### src/rtl/led_bcd_display.sv
// Shows an 8-bit binary value as up to three decimal digits on a multiplexed
// seven-segment display. A sequential double-dabble converter feeds a scan engine.
module led_bcd_display #(
  parameter int SCAN_DIV       = 50000,
  parameter bit SEG_ACTIVE_LOW = 1'b1,
  parameter bit BLANK_LEADING  = 1'b1
) (
  input  logic        clk,
  input  logic        rst,
  input  logic [7:0]  value,
  output logic [11:0] bcd,
  output logic        bcd_valid,
  output logic        busy,
  output logic [6:0]  seg,
  output logic [2:0]  an
);

  localparam int CW = (SCAN_DIV > 2) ? $clog2(SCAN_DIV) : 1;
  localparam logic [6:0] SEG_OFF = SEG_ACTIVE_LOW ? 7'h7F : 7'h00;
  localparam logic [2:0] AN_OFF  = SEG_ACTIVE_LOW ? 3'b111 : 3'b000;

  typedef enum logic [1:0] {IDLE = 2'd0, SHIFT = 2'd1, DONE = 2'd2} state_t;

  state_t        state_q;
  logic [7:0]    cap_q, last_q;
  logic [19:0]   shreg_q, shreg_d, adj_s;
  logic [2:0]    cnt_q;
  logic [11:0]   bcd_q;
  logic          valid_q, busy_q;

  logic [CW-1:0] scan_q;
  logic [1:0]    idx_q, idx_d;
  logic [6:0]    seg_q, seg_d, seg_raw_s;
  logic [2:0]    an_q, an_d, an_raw_s;
  logic [3:0]    nib_s;
  logic          blank_s;

  function automatic logic [6:0] seg7(input logic [3:0] d);
    case (d)
      4'd0:    seg7 = 7'h3F;
      4'd1:    seg7 = 7'h06;
      4'd2:    seg7 = 7'h5B;
      4'd3:    seg7 = 7'h4F;
      4'd4:    seg7 = 7'h66;
      4'd5:    seg7 = 7'h6D;
      4'd6:    seg7 = 7'h7D;
      4'd7:    seg7 = 7'h07;
      4'd8:    seg7 = 7'h7F;
      4'd9:    seg7 = 7'h6F;
      default: seg7 = 7'h00;
    endcase
  endfunction

  // Double-dabble step: correct every BCD nibble >= 5, then shift left.
  always_comb begin
    adj_s = shreg_q;
    for (int i = 0; i < 3; i++) begin
      if (adj_s[8+4*i +: 4] >= 4'd5) adj_s[8+4*i +: 4] = adj_s[8+4*i +: 4] + 4'd3;
      else                           adj_s[8+4*i +: 4] = adj_s[8+4*i +: 4];
    end
    shreg_d = {adj_s[18:0], 1'b0};
  end

  always_ff @(posedge clk or posedge rst) begin
    if (rst) begin
      state_q <= IDLE;
      cap_q   <= 8'd0;
      last_q  <= 8'd0;
      shreg_q <= 20'd0;
      cnt_q   <= 3'd0;
      bcd_q   <= 12'd0;
      valid_q <= 1'b0;
      busy_q  <= 1'b0;
    end else begin
      valid_q <= 1'b0;
      case (state_q)
        IDLE: begin
          if (value != last_q) begin
            cap_q   <= value;
            shreg_q <= {12'd0, value};
            cnt_q   <= 3'd0;
            busy_q  <= 1'b1;
            state_q <= SHIFT;
          end
        end
        SHIFT: begin
          shreg_q <= shreg_d;
          cnt_q   <= cnt_q + 3'd1;
          if (cnt_q == 3'd7) state_q <= DONE;
        end
        DONE: begin
          bcd_q   <= shreg_q[19:8];
          last_q  <= cap_q;
          valid_q <= 1'b1;
          busy_q  <= 1'b0;
          state_q <= IDLE;
        end
        default: begin
          busy_q  <= 1'b0;
          state_q <= IDLE;
        end
      endcase
    end
  end

  // Digit for the slot about to start; blanking only ever hides leading zeros.
  always_comb begin
    idx_d = (idx_q == 2'd2) ? 2'd0 : idx_q + 2'd1;
    case (idx_d)
      2'd0: begin nib_s = bcd_q[3:0];  an_raw_s = 3'b001; blank_s = 1'b0; end
      2'd1: begin
        nib_s    = bcd_q[7:4];
        an_raw_s = 3'b010;
        blank_s  = BLANK_LEADING && (bcd_q[11:8] == 4'd0) && (bcd_q[7:4] == 4'd0);
      end
      2'd2: begin
        nib_s    = bcd_q[11:8];
        an_raw_s = 3'b100;
        blank_s  = BLANK_LEADING && (bcd_q[11:8] == 4'd0);
      end
      default: begin nib_s = 4'd0; an_raw_s = 3'b000; blank_s = 1'b1; end
    endcase
    seg_raw_s = blank_s ? 7'h00 : seg7(nib_s);
    if (blank_s) an_raw_s = 3'b000;
    else         an_raw_s = an_raw_s;
    seg_d = SEG_ACTIVE_LOW ? ~seg_raw_s : seg_raw_s;
    an_d  = SEG_ACTIVE_LOW ? ~an_raw_s  : an_raw_s;
  end

  always_ff @(posedge clk or posedge rst) begin
    if (rst) begin
      scan_q <= '0;
      idx_q  <= 2'd0;
      seg_q  <= SEG_OFF;
      an_q   <= AN_OFF;
    end else if (scan_q == CW'(SCAN_DIV - 1)) begin
      scan_q <= '0;
      idx_q  <= idx_d;
      seg_q  <= seg_d;
      an_q   <= an_d;
    end else begin
      scan_q <= scan_q + CW'(1);
    end
  end

  assign bcd       = bcd_q;
  assign bcd_valid = valid_q;
  assign busy      = busy_q;
  assign seg       = seg_q;
  assign an        = an_q;

endmodule

### config.mk
export PLATFORM = ihp-sg13g2
export DESIGN_NAME = led_bcd_display
export DESIGN_NICKNAME = d
export VERILOG_FILES = /design/src/rtl/led_bcd_display.sv
export SDC_FILE = /design/constraint.sdc
export NUM_CORES = 1
export LEC_CHECK = 0
export BUFFER_PORTS_ARGS = -buffer_cell sg13g2_buf_4
export CAP_MARGIN = 15
export CORE_MARGIN = 20
export CORE_UTILIZATION = 55
export DETAILED_ROUTE_END_ITERATION = 10
export PLACE_DENSITY = 0.79
export SLEW_MARGIN = 10
export SYNTH_ARGS = -nofsm -noshare
export SYNTH_HDL_FRONTEND = slang
export SYNTH_SLANG_ARGS = --single-unit
### constraint.sdc
create_clock -name clk -period 2.1 [get_ports clk]
set_input_delay 0 -clock clk [delete_from_list [all_inputs] [get_ports clk]]
set_output_delay 0 -clock clk [all_outputs]
set_load 0.005 [all_outputs]
## Word level (Yosys, flattened, before mapping)

Memory sizes are Yosys's and may differ from the RTL's.
Index checks and enable logic that the tools add are counted.

| word-level totals | value |
|---|---|
| bits in registers | 83 |
| ROM bits | 112 |
| input port bits | 10 |
| logic and storage cells | 65 |
| memories kept | 1 |

| operators by class | value |
|---|---|
| $add $sub $neg | 6 |
| order comparisons | 3 |
| equality and inequality tests | 10 |
| multiplexer cells | 20 |
| bitwise gates (word level) | 3 |
| reduce and logical (&&, ||, !) cells | 10 |

Memories:

| name | words | bits a word | rd ports | clocked after Yosys merged registers in | write ports | line | RTL |
|---|---|---|---|---|---|---|---|
| (no name shown) | 16 | 7 | 1 | 0 | 0 | 39 | `case (d)` |

Operators by type and width:

| operator | count |
|---|---|
| $pmux 20 s2 | 1 |
| $mux 20 | 1 |
| $add 16x1->16 const B | 1 |
| $eq 16x16->1 const B | 1 |
| $mux 16 | 1 |
| $ge 4x3->1 const B | 3 |
| $pmux 4 s3 | 1 |
| $mux 3 | 3 |
| $pmux 3 s3 | 1 |
| $add 4x2->4 const B | 2 |
| $logic_not 4->1 | 2 |
| $mux 4 | 2 |
| $ne 8x8->1 | 1 |
| $reduce_and 2->1 | 4 |
| $mux 7 | 1 |
| $not 7->7 | 1 |
| $eq 2x2->1 const B | 3 |
| $mux 2 | 3 |
| $pmux 3 s2 | 1 |
| $eq 2x1->1 const B | 2 |
| $logic_not 2->1 | 2 |
| $ne 2x2->1 const B | 2 |
| $pmux 2 s2 | 1 |
| $add 3x1->3 const B | 1 |
| 10 further kinds | 11 |

## Depth between registers and ports, before layout

An unclocked memory read counts as a cell.

| depth | value |
|---|---|
| depth after elaboration | 7 |
| depth in mapped cells | 7 |
| depth with buffers taken out | 5 |

## Least setup slack after synthesis

No wires, ideal clock.

| timing path | value |
|---|---|
| kind | register to register |
| start point | register idx_q[0] |
| end point | register seg_q[1] (netlist: seg[1]) |
| library setup time | 0.131 ns |
| data arrival time | 1.032 ns |
| required time | 1.969 ns |
| slack | 0.937 ns |
| stages on the path, launching flop included | 7 |
| path buffers | 1 |
| path through | dfrbpq_1 -> buf_16 -> mux2_1 -> mux2_2 -> o21ai_1 -> nand3_1 -> o21ai_1 |

| on the way | value |
|---|---|
| word-level cells in the longest chain between the ends | 7 |
| elaborated cells on any way between the ends | 11 |
| those cells by class | add/sub (1); eq/ne (3); mux (4); bitwise (1); reduce/logical (1); memory (1) |

Ends and longest elaborated chain:

| element | line | RTL |
|---|---|---|
| start, declared | 32 | `logic [1:0] idx_q, idx_d;` |
| start signal, assigned | 138 | `idx_q <= idx_d;` |
| $add 2x1->2 or $eq 2x2->1 (tied branches) | 108 | `idx_d = (idx_q == 2'd2) ? 2'd0 : idx_q + 2'd1;` |
| $mux 2 (*) | 108 |  |
| $eq 2x2->1 (tied with other cells) | 109 | `case (idx_d)` |
| $pmux 4 s3 | 109 |  |
| $mem_v2 16x7 | - |  |
| $mux 7 (*) | 123 | `seg_raw_s = blank_s ? 7'h00 : seg7(nib_s);` |
| $not 7->7 (*) | 126 | `seg_d = SEG_ACTIVE_LOW ? ~seg_raw_s : seg_raw_s;` |
| end signal, assigned | 139 | `seg_q <= seg_d;` |
| end, declared | 33 | `logic [6:0] seg_q, seg_d, seg_raw_s;` |

Mark *: on every way between the ends. The rest lies on a longest branch, timed or not.
A chain may end at the register's enable or synchronous reset.

## Worst setup path after layout

| timing path | value |
|---|---|
| start point | register last_q[7] |
| end point | register shreg_q[4] |

| on the way | value |
|---|---|
| word-level cells in the longest chain between the ends | 3 |

Ends and longest elaborated chain:

| element | line | RTL |
|---|---|---|
| start, declared | 25 | `logic [7:0] cap_q, last_q;` |
| start signal, assigned | 93 | `last_q <= cap_q;` |
| $ne 8x8->1 | 78 | `if (value != last_q) begin` |
| $ne 2x2->1 (no source line) | - |  |
| $reduce_and 2->1 (no source line) | - |  |
| end signal, assigned | 80 | `shreg_q <= {12'd0, value};` |
| end signal, assigned | 87 | `shreg_q <= shreg_d;` |
| end, declared | 26 | `logic [19:0] shreg_q, shreg_d, adj_s;` |

No other way between the ends.

==> summary.md <==
| Metric | Value |
|---|---|
| Net Count, Synth | `380` |
| Compound-Gate Fraction of Synth Area | `7.71%` |
| Final Slew Violations | `0` |
| Post-synthesis simple-gate area fraction | `13.9%` |
| Bufs and invs on worst path | `1` |
| WL Metal4 | `about 330 um` |
| Tmin final | `approximately 1.4 ns` |
| Yosys cell types | `34` |
| Post-Syn Area | `0.00727 sq mm` |
| Starting Density | `a little under 60%` |
| DR vias/cell | `6.22` |
| Synth top area cells | `dfrbpq_1, mux2_1, o21ai_1` |
| Synthesized flop and latch total | `83` |
| Slew @ Worst Pin | `about 0.37 ns` |
| Synth Warn # | `1` |
| CP most frequent cell | `mux2_1` |
| CP max-delay cell | `a21oi_1` |
| Origin of the critical flop-to-flop path | `last_q[7]$_DFFE_PP0P_` |
| Initial antenna violation count | `0` |
| Total gr overflow | `0` |
| Failing checks | `fanout limit` |
| Vias in the first global route | `between 2k and 3k` |
| Pins over their fanout limit | `1` |
| Max-slew headroom | `a little under nine tenths` |
| Hold Fails Final Rpt | `0` |
| Largest family of logic cells by synthesized area | `simple AND/OR/NAND/NOR gates` |
| DIE HEIGHT | `roughly 150 um` |
| Reg2reg end | `shreg_q[4]$_DFFE_PP0P_` |
| Fin nets | `450` |
| Top_reg_cell synth | `dfrbpq_1` |
| Setup-failing EPs final | `0` |
| Clk root buf | `buf_4` |
| Outcome | `finished with violations` |
| # IOs | `34` |
| DP Wirelength | `between 8000 and 9000 um` |
| Reg2reg setup slack | `a little under 0.7 ns` |
| Setup TNS Final | `0 ns` |
| CTS clk-pin slew, worst paths | `around 0.030 ns` |
| Min-Delay Path Class | `input port to asynchronous set/reset pin` |
| Clock Skews | `0.00447 ns` |
| Fill count | `roughly 570` |
| Post-CTS sizing | `0` |
| Syn Area/Cell | `about 20 sq um` |
| Worst-Skew Late Latency | `approximately 0.33 ns` |
| Register area share after synthesis | `about 56%` |
| Top achievable clock speed | `roughly 700 MHz` |
| Clock sink count | `83` |
| Largest net degree at the start of global routing | `17` |
| Highest routed layer | `Metal4` |
| Routed Antenna Nets | `0` |
| Setup crit end kind | `flop` |
| Crit path launch | `last_q[7]$_DFFE_PP0P_` |
| CP max stage delay | `roughly 0.26 ns` |
| Power Dens Cells | `610 mW/mm^2` |
| CP Cell Sequence | `xor2_1 > nor4_2 > a21oi_1 > buf_1 > mux2_1 > mux2_1` |
| First-pass DRT Iterations | `4` |
| Final Cycle Share | `approximately two thirds` |
| TritonCTS clock tree | `done` |
| Wire per inst | `roughly 24 um` |
| ANT cells | `0` |
| Vias | `~2.8k` |
| Mapped Cells | `370` |
| Worst setup SP type | `flop` |
| Layout area overhead | `14.6%` |
| Leak | `roughly 320 nW` |
| RSZ-0062 raised after global routing | `no` |
| Longest Clk Path Bufs | `2` |
| Critical path's top delay family | `multiplexers` |
| DRC viols | `0` |
| Wl on Metal2 | `about 6100 um` |
| PortBufs | `33` |
| Metal3 WL post-DR | `~4500 um` |
| Pwr Total | `roughly 5.1 mW` |
| Maxcap violations | `0` |
| TritonCTS Buffers | `17` |
| CP max FO | `6` |
| First-pass GRT wire length | `about 18000 um` |
| DIE WIDTH | `roughly 150 um` |
| Setup bufs post-CTS | `0` |
| Max IR drop VDD | `0.00487 V` |
| Final WL | `about 11000 um` |
| Synth area leader | `dfrbpq_1` |
| FF-to-FF path depth | `6` |
| Share of cells above drive strength 1 | `between 10% and 20%` |
| GPL Wtd Cong | `about 0.47` |
| Initial DRC count | `between 200 and 250` |
| Die area | `0.0240 sq mm` |
| Mux contribution to synthesized area | `12.4%` |
| Row cnt | `29` |
| Core area | `approximately 0.013 sq mm` |
| Tap Cells | `0` |
| CP required | `2.32 ns` |
| Xor/xnor share of the synthesized area | `around 5.4%` |
| Total track usage | `about 6.7%` |
| Critical path type | `flop to flop` |
| Synth top area share | `between 50% and 60%` |
| Number of H-tree levels | `4` |
| Crit path DAT | `1.63 ns` |
## cell usage in the layout (no fill, tap or decap), types with 8 or more instances in the layout
| cell | Yosys | routed |
|---|---|---|
| nor3_1 | 13 | 13 |
| o21ai_1 | 35 | 35 |
| inv_1 | 28 | 41 |
| dfrbpq_1 | 83 | 83 |
| dlygate4sd3_1 | 0 | 8 |
| a21o_1 | 9 | 9 |
| xor2_1 | 12 | 12 |
| nand2_1 | 29 | 29 |
| nand3_1 | 13 | 13 |
| buf_1 | 7 | 25 |
| buf_4 | 3 | 34 |
| xnor2_1 | 15 | 15 |
| mux2_1 | 44 | 44 |
| buf_8 | 1 | 16 |
| nor2_1 | 23 | 23 |
## final cells by class
type	instances	area [sq um]	share of cell area [%]
inverter	28	152	1.83
timing repair buffer	66	791	9.49
sequential	83	4070	48.8
multi-input combinational	244	2860	34.3
clock inverter	13	70.8	0.849
clock buffer	17	392	4.70
## metal layers
metal	up-vias	global-route usage, %
Metal4	0	0
Metal3	53	9.87
Metal2	1262	17.7
Metal1	1490	-
Metal5	-	0
## flip-flops by register name, summed over array words and instances (netlist names)
signal,cells
busy,1
bcd_valid,1
scan_q,16
cap_q,8
cnt_q,3
seg,7
last_q,8
idx_q,2
an,3
state_q,2
bcd,12
shreg_q,20
## where the power goes
group / internal [mW] / total, mW / switching, mW
Clock: 0.592 / 1.00 / 0.411
Combinational: 0.600 / 1.08 / 0.476
Sequential: 2.75 / 3.00 / 0.248
## per-stage QoR
stage	std cells	utilization (%)	setup slack (ns)	cell area (sq um)	hold WS (ns)
floorplan	370	-	0.454	7270	0.124
global placement	413	61.5	0.749	7740	0.208
detailed placement	413	61.5	0.721	7740	0.209
CTS	451	66.3	0.695	8330	0.00699
global route	451	66.3	0.601	8330	0.0148
finish	451	66.3	0.687	8330	0.0208
## cells in the mapped netlist (2+ instances only)
library cell	instances
a221oi_1	3
buf_1	7
nor2b_1	2
buf_2	3
a21oi_1	7
nand2b_1	6
or2_1	2
and2_1	2
o21ai_1	35
nor4_2	2
mux2_1	44
or3_1	2
a22oi_1	2
nor4_1	3
nor2_1	23
nor3_1	13
xnor2_1	15
nand3_1	13
nand2_1	29
buf_4	3
mux2_2	5
and3_1	3
inv_1	28
a21o_1	9
nand3b_1	3
xor2_1	12
nand4_1	5
dfrbpq_1	83
## kinds of logic (layout without fill, tap and decap cells)
family / after synthesis / after routing
xor+xnor: 27 / 27
mux: 49 / 49
buf+inv: 43 / 124
simple gates: 112 / 112
flops: 83 / 83
compound gates: 56 / 56
## worst max path at each step
stage	cells after the start	to	slack, ns
finish	6	shreg_q[4]$_DFFE_PP0P_	0.69
global route	6	shreg_q[5]$_DFFE_PP0P_	0.60
CTS	6	shreg_q[6]$_DFFE_PP0P_	0.70
detailed placement	4	bcd[4]$_DFFE_PP0P_	0.72
global placement	4	bcd[4]$_DFFE_PP0P_	0.75
floorplan	1	an[0]$_DFFE_PP1P_	0.45
## repair_timing
| action | in CTS | in global routing |
|---|---|---|
| endpoints found under the hold margin | 16 | 0 |
| setup endpoints to repair | 0 | 0 |
| hold buffers | 8 | 0 |
## worst register-to-register path: cells and delay by family, from the launching register on
kind / cells / stage delay (ns)
AOI/OAI and AO/OA: 1 / 0.26
buffers and inverters: 1 / 0.20
DFF: 1 / 0.19
xor gates and xnor gates: 1 / 0.12
and+or+nand+nor: 1 / 0.25
muxes: 2 / 0.27
No activity file was read; power rests on OpenSTA's default activity.
